File: config.mk
export PLATFORM = ihp-sg13g2
export DESIGN_NAME = idct_lane_round_sat_flat
export DESIGN_NICKNAME = d
export VERILOG_FILES = /design/src/rtl/idct_lane_round_sat_pkg.sv /design/src/rtl/idct_lane_round_sat_if.sv /design/src/rtl/idct_lane_round_sat_lane.sv /design/src/rtl/idct_lane_round_sat.sv /design/src/flat_wrapper.sv
export SDC_FILE = /design/constraint.sdc
export NUM_CORES = 1
export LEC_CHECK = 0
export ABC_AREA = 1
export ABC_CLOCK_PERIOD_IN_PS = 4500
export BUFFER_PORTS_ARGS = -buffer_cell sg13g2_buf_1
export CORE_AREA = 18 18 238 241
export CTS_CLUSTER_DIAMETER = 120
export CTS_CLUSTER_SIZE = 5
export DETAILED_ROUTE_END_ITERATION = 16
export DIE_AREA = 0 0 256 259
export GPL_TIMING_DRIVEN = 0
export PLACE_DENSITY = 0.53
export SYNTH_ARGS = -nofsm -noshare
export SYNTH_HDL_FRONTEND = slang
export SYNTH_SLANG_ARGS = --single-unit
File: constraint.sdc
create_clock -name clock -period 4.5 [get_ports clock]
set_input_delay 1.35 -clock clock [delete_from_list [all_inputs] [get_ports clock]]
set_output_delay 1.35 -clock clock [all_outputs]
set_load 0.03 [all_outputs]
File: src/rtl/idct_lane_round_sat_pkg.sv
// Purpose: shared definitions for the IDCT post-scaling stream stage.
//   - state_e    : stage FSM encoding (RUN=0, DONE=1)
//   - FIFO_DEPTH : depth of the output skid FIFO
//   - sat_min / sat_max : clamp bounds for an OW-bit output, signed or unsigned
// Ports: none (package).
package idct_stream_pkg;

    typedef enum logic {
        ST_RUN  = 1'b0,
        ST_DONE = 1'b1
    } state_e;

    localparam int FIFO_DEPTH = 2;

    function automatic int sat_min(input int ow, input bit signed_out);
        return signed_out ? -(1 << (ow - 1)) : 0;
    endfunction

    function automatic int sat_max(input int ow, input bit signed_out);
        return signed_out ? (1 << (ow - 1)) - 1 : (1 << ow) - 1;
    endfunction

endpackage

File: src/rtl/idct_lane_round_sat_if.sv
// Purpose: stream bundle between the IDCT column pass, this stage and its consumer.
// Handshake: on every lane a token moves when v=1 and b=0 at the same rising
//   clock edge; b is back-pressure (1 = not ready), data and e are only
//   meaningful while v=1.
// Signals:
//   in_d  [LANES*IW]  input samples, lane i at [i*IW +: IW]
//   in_e  [LANES]     input end-of-stream flags
//   in_v  [LANES]     input valid
//   in_b  [LANES]     back-pressure to the producer
//   out_d [LANES*OW]  output samples, lane i at [i*OW +: OW]
//   out_e [LANES]     output end-of-stream flags
//   out_v [LANES]     output valid
//   out_b [LANES]     back-pressure from the consumer
// Modports: master = producer/consumer side, slave = the stage itself.
interface idct_lane_round_sat_if #(
    parameter int LANES = 8,
    parameter int IW    = 16,
    parameter int OW    = 9
);
    logic [LANES*IW-1:0] in_d;
    logic [LANES-1:0]    in_e;
    logic [LANES-1:0]    in_v;
    logic [LANES-1:0]    in_b;
    logic [LANES*OW-1:0] out_d;
    logic [LANES-1:0]    out_e;
    logic [LANES-1:0]    out_v;
    logic [LANES-1:0]    out_b;

    modport master (
        output in_d, in_e, in_v, out_b,
        input  in_b, out_d, out_e, out_v
    );

    modport slave (
        input  in_d, in_e, in_v, out_b,
        output in_b, out_d, out_e, out_v
    );
endinterface

File: src/rtl/idct_lane_round_sat_lane.sv
// Purpose: one combinational lane: round-half-up, arithmetic right shift,
//   constant offset, then clamp to OW bits (signed or unsigned).
// Ports:
//   x  in  IW  signed IDCT sample
//   y  out OW  scaled, saturated sample
module lane_round_sat
    import idct_stream_pkg::*;
#(
    parameter int IW         = 16,
    parameter int OW         = 9,
    parameter int SHIFT      = 3,
    parameter int OFFSET     = 0,
    parameter int SIGNED_OUT = 1
) (
    input  logic signed [IW-1:0] x,
    output logic        [OW-1:0] y
);
    // Two guard bits: one for the rounding carry, one for the offset add.
    localparam int WW     = IW + 2;
    localparam int BIAS_I = (SHIFT > 0) ? (1 << (SHIFT - 1)) : 0;

    localparam logic signed [WW-1:0] BIAS = WW'(BIAS_I);
    localparam logic signed [WW-1:0] OFFS = WW'(OFFSET);
    localparam logic signed [WW-1:0] LO   = WW'(sat_min(OW, SIGNED_OUT != 0));
    localparam logic signed [WW-1:0] HI   = WW'(sat_max(OW, SIGNED_OUT != 0));

    logic signed [WW-1:0] xe;
    logic signed [WW-1:0] shf;
    logic signed [WW-1:0] res;

    assign xe  = {{2{x[IW-1]}}, x};
    assign shf = (xe + BIAS) >>> SHIFT;
    assign res = shf + OFFS;

    always_comb begin
        y = res[OW-1:0];
        if (res < LO) begin
            y = LO[OW-1:0];
        end else if (res > HI) begin
            y = HI[OW-1:0];
        end
    end
endmodule

File: src/rtl/idct_lane_round_sat.sv
// Purpose: N-lane lock-step round/shift/offset/saturate stage with EOS
//   propagation, EOS-mismatch detection and a 2-entry output skid FIFO.
// Ports:
//   clock    in   sole clock, rising edge
//   reset    in   asynchronous, active-low
//   s        slave modport of idct_lane_round_sat_if (input and output streams)
//   done     out  FSM is in DONE
//   err      out  sticky EOS-mismatch flag
//   state_o  out  raw FSM state, for observation
module idct_lane_round_sat
    import idct_stream_pkg::*;
#(
    parameter int LANES      = 8,
    parameter int IW         = 16,
    parameter int OW         = 9,
    parameter int SHIFT      = 3,
    parameter int OFFSET     = 0,
    parameter int SIGNED_OUT = 1
) (
    input  logic                  clock,
    input  logic                  reset,
    idct_lane_round_sat_if.slave  s,
    output logic                  done,
    output logic                  err,
    output state_e                state_o
);
    // FIFO entry layout: {e[LANES-1:0], d[LANES*OW-1:0]}
    localparam int DW = LANES * OW;
    localparam int EW = LANES * (OW + 1);

    state_e          state_q, state_d;
    logic [EW-1:0]   mem_q [FIFO_DEPTH];
    logic            wr_ptr_q;
    logic            rd_ptr_q;
    logic [1:0]      cnt_q;
    logic            err_q;

    logic [DW-1:0]   lane_y;
    logic [EW-1:0]   push_entry;
    logic [EW-1:0]   head;
    logic            fire;
    logic            eos_all;
    logic            data_tok;
    logic            push;
    logic            pop;
    logic            mismatch;

    for (genvar g = 0; g < LANES; g++) begin : g_lane
        lane_round_sat #(
            .IW         (IW),
            .OW         (OW),
            .SHIFT      (SHIFT),
            .OFFSET     (OFFSET),
            .SIGNED_OUT (SIGNED_OUT)
        ) u_lane (
            .x (s.in_d[g*IW +: IW]),
            .y (lane_y[g*OW +: OW])
        );
    end

    // All lanes must be valid together; a partial valid never consumes.
    assign fire     = (state_q == ST_RUN) && (&s.in_v) && (cnt_q < 2'(FIFO_DEPTH));
    assign eos_all  = &s.in_e;
    assign data_tok = ~|s.in_e;
    assign push     = fire && (eos_all || data_tok);
    assign mismatch = fire && !eos_all && !data_tok;
    // A single back-pressured lane holds the whole entry.
    assign pop      = (cnt_q != 2'd0) && !(|s.out_b);

    assign push_entry = eos_all ? {{LANES{1'b1}}, {DW{1'b0}}}
                                : {{LANES{1'b0}}, lane_y};

    always_comb begin
        state_d = state_q;
        if (fire && !data_tok) begin
            state_d = ST_DONE;
        end
    end

    always_ff @(posedge clock or negedge reset) begin
        if (!reset) begin
            state_q  <= ST_RUN;
            wr_ptr_q <= 1'b0;
            rd_ptr_q <= 1'b0;
            cnt_q    <= 2'd0;
            err_q    <= 1'b0;
        end else begin
            state_q <= state_d;
            if (push) begin
                wr_ptr_q <= ~wr_ptr_q;
            end
            if (pop) begin
                rd_ptr_q <= ~rd_ptr_q;
            end
            cnt_q <= cnt_q + {1'b0, push} - {1'b0, pop};
            if (mismatch) begin
                err_q <= 1'b1;
            end
        end
    end

    // Storage needs no reset: outputs are masked while the FIFO is empty.
    always_ff @(posedge clock) begin
        if (push) begin
            mem_q[wr_ptr_q] <= push_entry;
        end
    end

    assign head    = mem_q[rd_ptr_q];
    assign s.in_b  = {LANES{~fire}};
    assign s.out_v = {LANES{cnt_q != 2'd0}};
    assign s.out_d = (cnt_q != 2'd0) ? head[DW-1:0] : '0;
    assign s.out_e = (cnt_q != 2'd0) ? head[EW-1:DW] : '0;
    assign done    = (state_q == ST_DONE);
    assign err     = err_q;
    assign state_o = state_q;
endmodule

File: src/flat_wrapper.sv
// flat-port wrapper written by rule: the top's interface ports become plain ports
module idct_lane_round_sat_flat import idct_stream_pkg::*;
#(
    parameter int LANES      = 8,
    parameter int IW         = 16,
    parameter int OW         = 9,
    parameter int SHIFT      = 3,
    parameter int OFFSET     = 0,
    parameter int SIGNED_OUT = 1
)
  (clock, reset, done, err, state_o, s_in_d, s_in_e, s_in_v, s_out_b, s_in_b, s_out_d, s_out_e, s_out_v);
  idct_lane_round_sat_if #(.LANES(LANES), .IW(IW), .OW(OW)) s_i ();
  input  logic clock;
  input  logic reset;
  output logic done;
  output logic err;
  output state_e state_o;
  input wire logic [$bits(s_i.in_d)-1:0] s_in_d;
  input wire logic [$bits(s_i.in_e)-1:0] s_in_e;
  input wire logic [$bits(s_i.in_v)-1:0] s_in_v;
  input wire logic [$bits(s_i.out_b)-1:0] s_out_b;
  output wire logic [$bits(s_i.in_b)-1:0] s_in_b;
  output wire logic [$bits(s_i.out_d)-1:0] s_out_d;
  output wire logic [$bits(s_i.out_e)-1:0] s_out_e;
  output wire logic [$bits(s_i.out_v)-1:0] s_out_v;
  assign s_i.in_d = s_in_d;
  assign s_i.in_e = s_in_e;
  assign s_i.in_v = s_in_v;
  assign s_i.out_b = s_out_b;
  assign s_in_b = s_i.in_b;
  assign s_out_d = s_i.out_d;
  assign s_out_e = s_i.out_e;
  assign s_out_v = s_i.out_v;
  idct_lane_round_sat #(.LANES(LANES), .IW(IW), .OW(OW), .SHIFT(SHIFT), .OFFSET(OFFSET), .SIGNED_OUT(SIGNED_OUT)) u_core (.clock(clock), .reset(reset), .s(s_i), .done(done), .err(err), .state_o(state_o));
endmodule
# After elaboration in Yosys (flattened, before gate mapping)
# Memories as Yosys holds them, arrays and structs flattened.
# Cells that the tools add are included.
dict set report totals {
  regBits 6
  latchBits 0
  ram_bits 160
  romBits 0
  inputBits 154
  out_inout_bits 99
  elab_cells 74
  mem_count 1
}
# memory words width read_ports rd_ports_with_merged_regs write_ports line
set mem_list {}
lappend mem_list {u_core.mem_q 2 80 1 0 1 idct_lane_round_sat.sv:32} ;# logic [EW-1:0] mem_q [FIFO_DEPTH];
dict set report classes {
  n_addsub 10
  multipliers 0
  div_mod_pow 0
  n_lt_le_gt_ge 17
  eq_ne 0
  shift 0
  muxes 21
  bitwise_logic 4
  n_reduce_logical 16
}
# op count
set ops {}
lappend ops {{$mux 9} 16}
lappend ops {{$add 16x4->17 const B} 8}
lappend ops {{$gt 14x9->1 const B} 8}
lappend ops {{$lt 14x9->1 const B} 8}
lappend ops {{$mux 80} 1}
lappend ops {{$mux 72} 1}
lappend ops {{$reduce_and 8->1} 2}
lappend ops {{$reduce_or 8->1} 2}
lappend ops {{$mux 8} 1}
lappend ops {{$logic_and 1x1->1} 7}
lappend ops {{$not 1->1} 4}
lappend ops {{$logic_not 1->1} 3}
lappend ops {{$add 2x1->2} 1}
lappend ops {{$lt 2x2->1 const B} 1}
lappend ops {{$mux 1} 2}
lappend ops {{$reduce_bool 2->1} 1}
lappend ops {{$sub 2x1->2} 1}
lappend ops {{$logic_or 1x1->1} 1}

# Logic depth before layout (Yosys ltp)
# Gate-level depths: netlist of run 1.
dict set report logic_depth {
  ltp_word 6
  depth_mapped 14
}

# Modules after synthesis
# Synthesis of run 1 repeated with hierarchy kept, for this count alone.
dict set report unflattened {
  hier_cells 1310
  hier_area_um2 18051.4
}
# module instances cells_per_inst area_each_um2 seq_area_each_um2
set modules_own_cells {}
lappend modules_own_cells {idct_lane_round_sat 1 966 14785.5 7446.3}
lappend modules_own_cells {lane_round_sat 8 43 408.2 0.0}

# Worst setup path after synthesis of run 1
# No wires, ideal clock.
dict set report synth_timing {
  kind {input -> output}
  start {in s_in_v[3]}
  end {out s_in_b[1]}
  arrival_time_ns 1.930
  required_time_ns 3.150
  slack_ns 1.220
  path_stages 4
  path_cell_list {and4_1 > nand3_1 > buf_1 > buf_1}
}
dict set report synth_via {
  elab_chain_cells 4
}
# item line
set synth_lines {}
lappend synth_lines {{start: declaration} flat_wrapper.sv:20} ;# input wire logic [$bits(s_i.in_v)-1:0] s_in_v;
lappend synth_lines {{$reduce_and 8->1} idct_lane_round_sat.sv:62} ;# assign fire = (state_q == ST_RUN) && (&s.in_v) && (cnt_q < 2'(FIFO_DEPTH));
lappend synth_lines {{$logic_and 1x1->1 (2 in series)} idct_lane_round_sat.sv:62}
lappend synth_lines {{$not 1->1} idct_lane_round_sat.sv:110} ;# assign s.in_b = {LANES{~fire}};
lappend synth_lines {{end: declaration} flat_wrapper.sv:22} ;# output wire logic [$bits(s_i.in_b)-1:0] s_in_b;
# Every way passes these cells.

# Worst setup path in the final report of run 1
dict set report layout_timing {
  start {in s_in_v[7]}
  end {out s_in_b[4]}
}
# Same word-level chain as after synthesis.

==> results of run 1 <==
-- state kept, by name (all words and copies together) (netlist names) --
name and cells:
u_core.cnt_q 2, u_core.done 1, u_core.err 1, u_core.mem_q 146
u_core.rd_ptr_q 1, u_core.wr_ptr_q 1
-- metrics by stage --
step / hold WS [ns] / util (%) / worst slack, ns / power, mW
6_report: 0.284 / 44.7 / 0.983 / 3.52
5_1_grt: 0.293 / 44.7 / 0.911 / 3.62
4_1_cts: 0.281 / 44.7 / 0.990 / 3.54
3_5_place_dp: 0.274 / 41.5 / 0.995 / 1.99
3_3_place_gp: 0.277 / 40.5 / 1.08 / 1.99
2_1_floorplan: 0.268 / - / 1.22 / 1.93
-- per-layer routing --
metal   track usage [%]  vias up  part of all wire (%)
Metal5                0        -                     0
Metal4           0.0397        0                   1.6
Metal3             14.7      108                    47
Metal2             20.8     4072                    52
Metal1                -     5047                     -
-- where the power goes --
group          switching (mW)  internal (mW)
logic                  0.0970         0.0540
clock network           0.481           1.06
registers           0.0000178           1.83
total                   0.578           2.94
-- cells by family after synthesis --
group	Yosys count	share of synthesized area, %
compound gates	207	11.5
xor+xnor	50	4.34
buf+inv	213	8.07
flops	152	44.6
other cells	1	0.0434
simple gates	641	31.5
-- cell type report --
cell class	instances	area [um2]	area share, %
clock inverter	8	43.5	0.203
timing repair buffer	302	2190	10.2
buffer	89	673	3.13
tie	146	1060	4.93
multi-input combinational	898	7910	36.8
inverter	124	675	3.14
clock buffer	49	1500	7.00
sequential	152	7450	34.6
-- path summary, 6_finish.rpt --
check | start | endpoint | depth (start not counted)
max | s_in_v[7] | s_in_b[4] | 8
min | u_core.err$_DFFE_PN0P_ | u_core.err$_DFFE_PN0P_ | 1
max reg2reg | u_core.cnt_q[1]$_DFF_PN0_ | u_core.mem_q[1][7]$_DFFE_PP_ | 11
min reg2reg | u_core.err$_DFFE_PN0P_ | u_core.err$_DFFE_PN0P_ | 1
max in group asynchronous | reset | u_core.wr_ptr_q$_DFFE_PN0P_ | 1
min in group asynchronous | reset | u_core.err$_DFFE_PN0P_ | 1
-- critical path: stages --
cell and delay (ns):
buf_1 0.07, nand2_1 0.05, nor3_1 0.09, nand3_1 0.10, buf_1 0.11, buf_1 0.17
buf_1 0.10, buf_1 0.13
-- Yosys cell counts, drive strengths merged --
| cell | n |
|---|---|
| nor4 | 6 |
| o21ai | 110 |
| buf | 89 |
| a21oi | 97 |
| and4 | 2 |
| nor2 | 30 |
| xnor2 | 49 |
| nand2 | 382 |
| and2 | 1 |
| and3 | 2 |
| nor3 | 9 |
| or2 | 3 |
| nand3b | 2 |
| dfrbpq | 152 |
| tiehi | 1 |
| inv | 124 |
| nand3 | 162 |
| nand2b | 34 |
| nand4 | 8 |
| xor2 | 1 |
==> results.py, run 1 <==
metrics = {
    "synth": {
        "seq_area_frac_synth_pct": 44.6,
        "avgSynthCellArea_um2": 13.2,
        "yosysUniqueCellTypes": 26,
        "synth-warning-count": 1,
        "synth-seq-cells": 152,
        "yosys.area.top_type": "dfrbpq_1",
        "synth_top_cell_area_share_pct": 44.6,
        "synthTopCellsByArea": "dfrbpq_1, nand2_1, nand3_1",
        "synth_area_um2": 16700,
        "synthCells": 1264,
    },
    "drt": {
        "num_vias": 9227,
        "ant_nets": 0,
        "detail_route.wl_per_cell_um": 24.7,
        "drtPass1Iterations": 4,
        "metal2_length_um": 22600,
        "viasPerCell": 5.22,
        "routed-wl-metal4_um": 720,
        "drt-initial-drc-count": 405,
        "drc": 0,
        "dr_wl_metal3_um": 20400,
        "finalWirelength_um": 43700,
    },
    "sta": {
        "hold_viol": 0,
        "tightest_slew_ns": 0.407,
        "tns_ns": 0,
        "setup_violations": 0,
        "drv_fanout": 1,
        "slew_violations": 0,
        "period_needed_ns": 3.52,
        "finalCritPeriodShare_pct": 78.1,
        "skew_ns": 0.00426,
        "rsz0062_at_grt": "no",
        "slew-limit-headroom_pct": 83.8,
        "max_freq_mhz": 284,
    },
    "power_and_ir_drop": {
        "leakage_nw": 1720,
        "pwr_density_cell_nw_per_um2": 164,
        "ir_worst_vdd_uv": 4820,
    },
    "clocking": {
        "path_clk_slew_ns": 0.03,
        "cts_sinks": 152,
        "cts_setup_buffers": 0,
        "clockBufferDepth": 3,
        "root_buffer": "buf_8",
        "htree_levels": 5,
        "cts_made_buffers": 49,
        "cts_tree": "done",
        "insertion_delay_ns": 0.37,
        "cts_resized": 0,
        "cts_hold_buf": 0,
    },
    "critical_path": {
        "critPathArrivalTime_ns": 2.17,
        "cp_data_required_time_ns": 3.15,
        "setup.worst_path.class": "primary input to output pin",
        "start_kind": "primary input",
        "cp-end-kind": "output pin",
        "reg2reg_slack_ns": 2.38,
        "critPathMaxFanout": 8,
    },
    "finish": {
        "stdcell_count": 1768,
        "fin_area_um2": 21500,
        "layout_common_cells": "buf_1, nand2_1, nand3_1",
        "drive_gt1_share_pct": 6.00,
        "diodes": 0,
        "layout_commonest_cell": "buf_1",
        "final_nets": 1916,
        "syn_to_final_growth_pct": 28.7,
        "fillers": 3125,
    },
    "place": {
        "gp_congestion": 0.567,
        "io_buffer_count": 236,
        "dpl_cell_area_um2": 20000,
        "dp_cells": 1711,
        "post-dp-hpwl_um": 35400,
    },
    "outcome": {
        "violations": "fanout limit",
        "status": "complete, but fails checks",
    },
    "floorplanning": {
        "core-area_um2": 48100,
        "die_x_um": 256,
        "pin_count": 253,
        "fp-row-count": 58,
        "initial_utilization_pct": 34.7,
        "die_area_um2": 66300,
        "nWellTaps": 0,
        "die_y_um": 259,
    },
    "global_routing": {
        "antenna_found_initial": 0,
        "grt_overflow": 0,
        "grt_max_degree": 17,
        "grt_pass1_vias": 9650,
        "grt_first_pass_wirelength_um": 66400,
        "track_usage_pct": 8.73,
    },
    "flow_run": {
        "cap_violations": 0,
    },
    "hold_path": {
        "worstHoldPathType": "flop to flop",
    },
}
Power figures use the tool's default switching activity.
==> run 2, diff against run 1 <==
- ABC_AREA: 1 -> 0
- ABC_CLOCK_PERIOD_IN_PS: 4500 -> 3600
- CORE_AREA: 18 18 238 241 -> 18 18 244 247
- DIE_AREA: 0 0 256 259 -> 0 0 262 265
- PLACE_DENSITY: 0.53 -> 0.52
- clock period: 4.5 -> 3.6 ns (I/O delays scaled with it)
==> run 2 against run 1 <==
Compared with the run above: the flow still finishes with violations (fanout limit); final area grew 2.8%; wire length is essentially flat; critical path type unchanged; clock skew is 0.0028 ns higher.
==> results.py, run 2 <==
metrics = {
    "critical_path": {
        "start_kind": "primary input",
        "crit_cells": 7,
        "cpPeakStageDelay_ns": 0.21,
        "crit_buf_inv": 5,
        "cpMaxStageDelayCell": "or4_1",
        "worst_path_most_repeated_cell": "buf_1",
        "critPathMaxFanout": 8,
        "cp-end-kind": "output pin",
        "cp_data_required_time_ns": 2.52,
        "critPathArrivalTime_ns": 1.90,
        "cp_cell_sequence": "buf_1 > nand4_1 > or4_1 > buf_2 > buf_1 > buf_1 > buf_1",
        "cp_top_family": "buffers and inverters",
        "setup.worst_path.class": "primary input to output pin",
        "r2r_cells": 11,
    },
    "floorplanning": {
        "nWellTaps": 0,
        "initial_utilization_pct": 34.3,
        "die_y_um": 265,
        "core-area_um2": 51200,
        "die_x_um": 262,
        "die_area_um2": 69400,
        "pin_count": 253,
        "fp-row-count": 60,
    },
    "power_and_ir_drop": {
        "ir_worst_vdd_uv": 11000,
        "leakage_nw": 1910,
        "pwr_density_cell_nw_per_um2": 207,
    },
    "synth": {
        "synth_area_um2": 17600,
        "seq_area_frac_synth_pct": 42.4,
        "yosys.area.top_type": "dfrbpq_1",
        "synth-warning-count": 1,
        "avgSynthCellArea_um2": 15.1,
        "synth_ff_type": "dfrbpq_1",
        "synth.cells.most_frequent": "nand2_1, o21ai_1, dfrbpq_1, nand2b_1, a21oi_1",
        "synthTopCellsByArea": "dfrbpq_1, o21ai_1, nand2_1",
        "synthCells": 1167,
        "synth_most_common_cell": "nand2_1",
        "synth_top_cell_area_share_pct": 42.4,
        "synth-seq-cells": 152,
        "yosysUniqueCellTypes": 29,
    },
    "drt": {
        "finalWirelength_um": 43700,
        "detail_route.wl_per_cell_um": 26.7,
        "ant_nets": 0,
        "viasPerCell": 5.47,
        "num_vias": 8954,
        "drtPass1Iterations": 4,
        "drt-initial-drc-count": 311,
        "drc": 0,
    },
    "finish": {
        "fillers": 3283,
        "final_core_util_pct": 43.2,
        "largest_register": "u_core.mem_q",
        "largest_reg_flops": 146,
        "drive_gt1_share_pct": 7.27,
        "final_nets": 1784,
        "layout_common_cells": "buf_1, nand2_1, o21ai_1",
        "syn_to_final_growth_pct": 25.8,
        "layout_commonest_cell": "buf_1",
        "diodes": 0,
        "largestRegisters": "u_core.mem_q (146), u_core.cnt_q (2)",
    },
    "flow_run": {
        "cap_violations": 0,
    },
    "global_routing": {
        "grt_max_degree": 17,
        "antenna_found_initial": 0,
        "grt_overflow": 0,
        "track_usage_pct": 8.27,
        "grt_pass1_vias": 9519,
        "grt_first_pass_wirelength_um": 66100,
    },
    "clocking": {
        "cts_hold_buf": 0,
        "root_buffer": "buf_8",
        "cts_resized": 0,
        "insertion_delay_ns": 0.37,
        "clockBufferDepth": 3,
        "cts_setup_buffers": 0,
        "htree_levels": 5,
        "cts_sinks": 152,
        "path_clk_slew_ns": 0.02,
        "cts_made_buffers": 49,
        "cts_tree": "done",
    },
    "outcome": {
        "violations": "fanout limit",
        "status": "complete, but fails checks",
    },
    "sta": {
        "rsz0062_at_grt": "no",
        "hold_viol": 0,
        "period_needed_ns": 2.98,
        "skew_ns": 0.00702,
        "slew_violations": 0,
        "slew-limit-headroom_pct": 80.7,
        "tns_ns": 0,
        "tightest_slew_ns": 0.483,
        "max_freq_mhz": 335,
        "setup_violations": 0,
        "finalCritPeriodShare_pct": 82.9,
        "drv_fanout": 1,
    },
    "place": {
        "gp_congestion": 0.531,
        "post-dp-hpwl_um": 35000,
        "io_buffer_count": 210,
    },
    "hold_path": {
        "worstHoldPathType": "flop to flop",
        "hold_depth": 2,
    },
}
-- run 2: cell types whose count changed after synthesis, moves of 14 or more --
cell	before	now
mux2_1	0	54
xnor2_1	49	18
and2_1	1	15
o21ai_1	110	186
inv_1	124	34
nand2b_1	34	84
nand4_1	8	27
nand2_1	356	213
nand2_2	26	0
a221oi_1	0	14
buf_1	77	59
nand3_1	162	47
buf_8	0	40
-- run 2: layer usage --
metal	vias up	wire, um	share of wire, %	GRT usage, %
Metal1	4874	-	-	-
Metal3	65	20000	46	13.5
Metal4	2	349	0.80	0
Metal2	4013	23400	54	20.3
Metal5	-	3	0.0069	0
-- run 2: kinds of logic after synthesis --
family	count (synthesis)	share of synthesized area, %
and+or+nand+nor	491	24.1
other	1	0.0413
muxes	54	5.58
xor gates and xnor gates	20	1.65
buffers and inverters	157	10.5
AOI/OAI and AO/OA	292	15.7
DFF	152	42.4
-- run 2: final timing paths --
check	startpoint	to	slack [ns]
worst max register to register	u_core.done$_DFFE_PN0P_	u_core.mem_q[0][21]$_DFFE_PP_	1.53
worst max-delay path	s_in_v[5]	s_in_b[1]	0.62
worst min-delay path	u_core.mem_q[1][48]$_DFFE_PP_	u_core.mem_q[1][48]$_DFFE_PP_	0.28
worst min register to register	u_core.mem_q[1][48]$_DFFE_PP_	u_core.mem_q[1][48]$_DFFE_PP_	0.28
min in group asynchronous	reset	u_core.rd_ptr_q$_DFFE_PN0P_	1.05
max in group asynchronous	reset	u_core.wr_ptr_q$_DFFE_PN0P_	2.53
-- run 2: cell type report --
type	instances	area (um2)	share of cell area, %
buffer	123	1660	7.51
clock inverter	8	43.5	0.197
timing repair buffer	267	1940	8.77
multi-input combinational	857	8260	37.4
sequential	152	7450	33.7
clock buffer	49	1500	6.81
tie	146	1060	4.79
inverter	34	185	0.837
-- run 2: where the power goes --
part	total, mW	internal (mW)	switching (mW)
combinational	0.354	0.153	0.202
clock	1.94	1.32	0.612
sequential	2.29	2.29	0.00126
-- run 2: worst register-to-register path, stage by stage (launching register included) --
cell and delay (ns):
dfrbpq_1 0.22, nand2b_1 0.10, or4_1 0.18, buf_2 0.08
buf_1 0.15, or3_1 0.19, buf_4 0.10, buf_8 0.08
buf_1 0.32, buf_8 0.18, buf_1 0.21, o21ai_1 0.14
-- run 2: through the flow --
stage	area, um2	hold WS (ns)	std cells	total power [mW]	setup WS (ns)
CTS	22100	0.283	1636	4.61	0.555
floorplan	18600	0.263	1312	2.54	0.848
global route	22100	0.294	1636	4.73	0.419
detailed placement	20600	0.275	1579	2.66	0.403
finish	22100	0.280	1636	4.58	0.615
global placement	20100	0.272	1522	2.64	0.699
==> run 3, diff against run 2 <==
- ABC_AREA: 0 -> 1
- ABC_CLOCK_PERIOD_IN_PS: 3600 -> 2700
- CORE_AREA: 18 18 244 247 -> 18 18 238 241
- DIE_AREA: 0 0 262 265 -> 0 0 256 259
- PLACE_DENSITY: 0.52 -> 0.55
- clock period: 3.6 -> 2.7 ns (I/O delays scaled with it)
==> run 3 against run 2 <==
Compared with the run above: the flow still finishes with violations (fanout limit); clock skew fell by 0.0016 ns; wire length barely moved; total power rose by 28%; clock power rose by 32%; critical path depth rose by 2; worst hold slack improved by 0.0025 ns; sequential power rose by 33%; final area fell by 2.6%; sequential cell count did not move; critical path type is now flop to output pin; critical endpoint is now s_out_d[8].
==> results.py, run 3 (synthesis gave the netlist of run 1 again) <==
metrics = {
    "outcome": {
        "status": "complete, but fails checks",
        "violations": "fanout limit",
    },
    "drt": {
        "drt-initial-drc-count": 318,
        "num_vias": 9127,
        "finalWirelength_um": 43700,
        "drc": 0,
        "drtPass1Iterations": 4,
        "topRoutingLayerUsed": "Metal4",
        "viasPerCell": 5.16,
        "dr_wl_metal3_um": 20400,
        "routed-wl-metal4_um": 509,
        "metal2_length_um": 22800,
        "ant_nets": 0,
        "detail_route.wl_per_cell_um": 24.7,
    },
    "sta": {
        "slew_violations": 0,
        "drv_fanout": 1,
        "hold_viol": 0,
        "finalCritPeriodShare_pct": 93.0,
        "rsz0062_at_grt": "no",
        "hold_ws_ns": 0.283,
        "max_freq_mhz": 398,
        "slew-limit-headroom_pct": 81.9,
        "tightest_slew_ns": 0.454,
        "tns_ns": 0,
        "setup_slack_ns": 0.190,
        "period_needed_ns": 2.51,
        "skew_ns": 0.00544,
        "setup_violations": 0,
    },
    "floorplanning": {
        "die_x_um": 256,
        "die_y_um": 259,
        "pin_count": 253,
        "nWellTaps": 0,
        "initial_utilization_pct": 34.7,
        "core-area_um2": 48100,
        "fp-row-count": 58,
        "die_area_um2": 66300,
    },
    "finish": {
        "final_nets": 1916,
        "largest_reg_flops": 146,
        "diodes": 0,
        "layout_commonest_cell": "buf_1",
        "drive_gt1_share_pct": 6.62,
        "largest_register": "u_core.mem_q",
        "syn_to_final_growth_pct": 28.8,
        "layout_common_cells": "buf_1, nand2_1, nand3_1",
        "fillers": 3096,
        "largestRegisters": "u_core.mem_q (146), u_core.cnt_q (2)",
    },
    "global_routing": {
        "grt_overflow": 0,
        "grt_max_degree": 17,
        "antenna_found_initial": 0,
        "grt_first_pass_wirelength_um": 65500,
        "grt_pass1_vias": 9531,
        "track_usage_pct": 8.67,
    },
    "clocking": {
        "cts_made_buffers": 49,
        "cts_tree": "done",
        "path_clk_slew_ns": 0.03,
        "cts_sinks": 152,
        "clockBufferDepth": 3,
        "root_buffer": "buf_8",
        "cts_hold_buf": 0,
        "htree_levels": 5,
        "insertion_delay_ns": 0.37,
    },
    "critical_path": {
        "reg2reg_slack_ns": 0.58,
        "critPathMaxFanout": 8,
        "critPathArrivalTime_ns": 1.70,
        "start_kind": "flop",
        "cp_data_required_time_ns": 1.89,
        "cp-end-kind": "output pin",
        "setup.worst_path.class": "flop to output pin",
    },
    "hold_path": {
        "worstHoldPathType": "flop to flop",
    },
    "power_and_ir_drop": {
        "pwr_density_cell_nw_per_um2": 273,
        "power_mw": 5.87,
        "leakage_nw": 1730,
        "ir_worst_vdd_uv": 6910,
    },
    "place": {
        "post-dp-hpwl_um": 35300,
        "place_ws_ns": -0.144,
        "io_buffer_count": 236,
        "gp_congestion": 0.557,
    },
    "flow_run": {
        "cap_violations": 0,
    },
}
run 3: cell types whose count changed in the layout (fill, tap and decap cells not counted), moves of 31 or more:
cell	delta
nand2_1	+143
nand3_1	+115
inv_1	+90
o21ai_1	-76
mux2_1	-54
nand2b_1	-50
buf_1	+42
buf_8	-40
xnor2_1	+31
run 3: worst paths after layout:
check                                     startpoint                             to  cells past startpoint
min                           u_core.err$_DFFE_PN0P_         u_core.err$_DFFE_PN0P_                      1
max in group asynchronous                      reset        u_core.done$_DFFE_PN0P_                      1
min in group asynchronous                      reset      u_core.cnt_q[0]$_DFF_PN0_                      1
max reg2reg                u_core.cnt_q[1]$_DFF_PN0_  u_core.mem_q[0][24]$_DFFE_PP_                     12
max                        u_core.cnt_q[1]$_DFF_PN0_                     s_out_d[8]                      9
min reg2reg                   u_core.err$_DFFE_PN0P_         u_core.err$_DFFE_PN0P_                      1
run 3: critical path, cell delays in order (launching register included):
cell and delay [ns]:
dfrbpq_1 0.24, nor2_1 0.06, inv_1 0.05, buf_1 0.11, buf_4 0.16, buf_1 0.12
buf_2 0.15, o21ai_1 0.07, a21oi_1 0.17, buf_1 0.20
run 3: area by class of cell:
| class | count | area, um2 | share of cell area (%) |
|---|---|---|---|
| Buffer | 89 | 673 | 3.13 |
| Clock buffer | 49 | 1500 | 6.99 |
| Clock inverter | 8 | 43.5 | 0.202 |
| Inverter | 124 | 675 | 3.14 |
| Multi-Input combinational cell | 898 | 7910 | 36.7 |
| Sequential cell | 152 | 7450 | 34.6 |
| Tie cell | 146 | 1060 | 4.92 |
| Timing Repair Buffer | 302 | 2220 | 10.3 |
run 3: what timing repair did:
item,CTS,global route
gates resized for setup,1,11
setup buffers,0,0
endpoints found under the setup margin,39,63
gates cloned,0,0
run 3: report_power, final:
part / total, mW / internal [mW] / switching (mW)
clock network: 2.57 / 1.76 / 0.806
registers: 3.04 / 3.04 / 0.0000274
logic: 0.252 / 0.0900 / 0.162
total: 5.87 / 4.90 / 0.968
run 3: per-stage QoR:
stage	utilization, %	cells	instance area (um2)
floorplan	-	1409	17800
global placement	40.5	1645	19500
detailed placement	41.5	1711	20000
CTS	44.7	1768	21500
global route	44.8	1768	21500
finish	44.8	1768	21500
run 3: routing by layer:
metal / up-vias / global-route usage, %
Metal1: 5040 / -
Metal2: 3998 / 20.4
Metal3: 89 / 14.8
Metal4: 0 / 0.0662
Metal5: - / 0
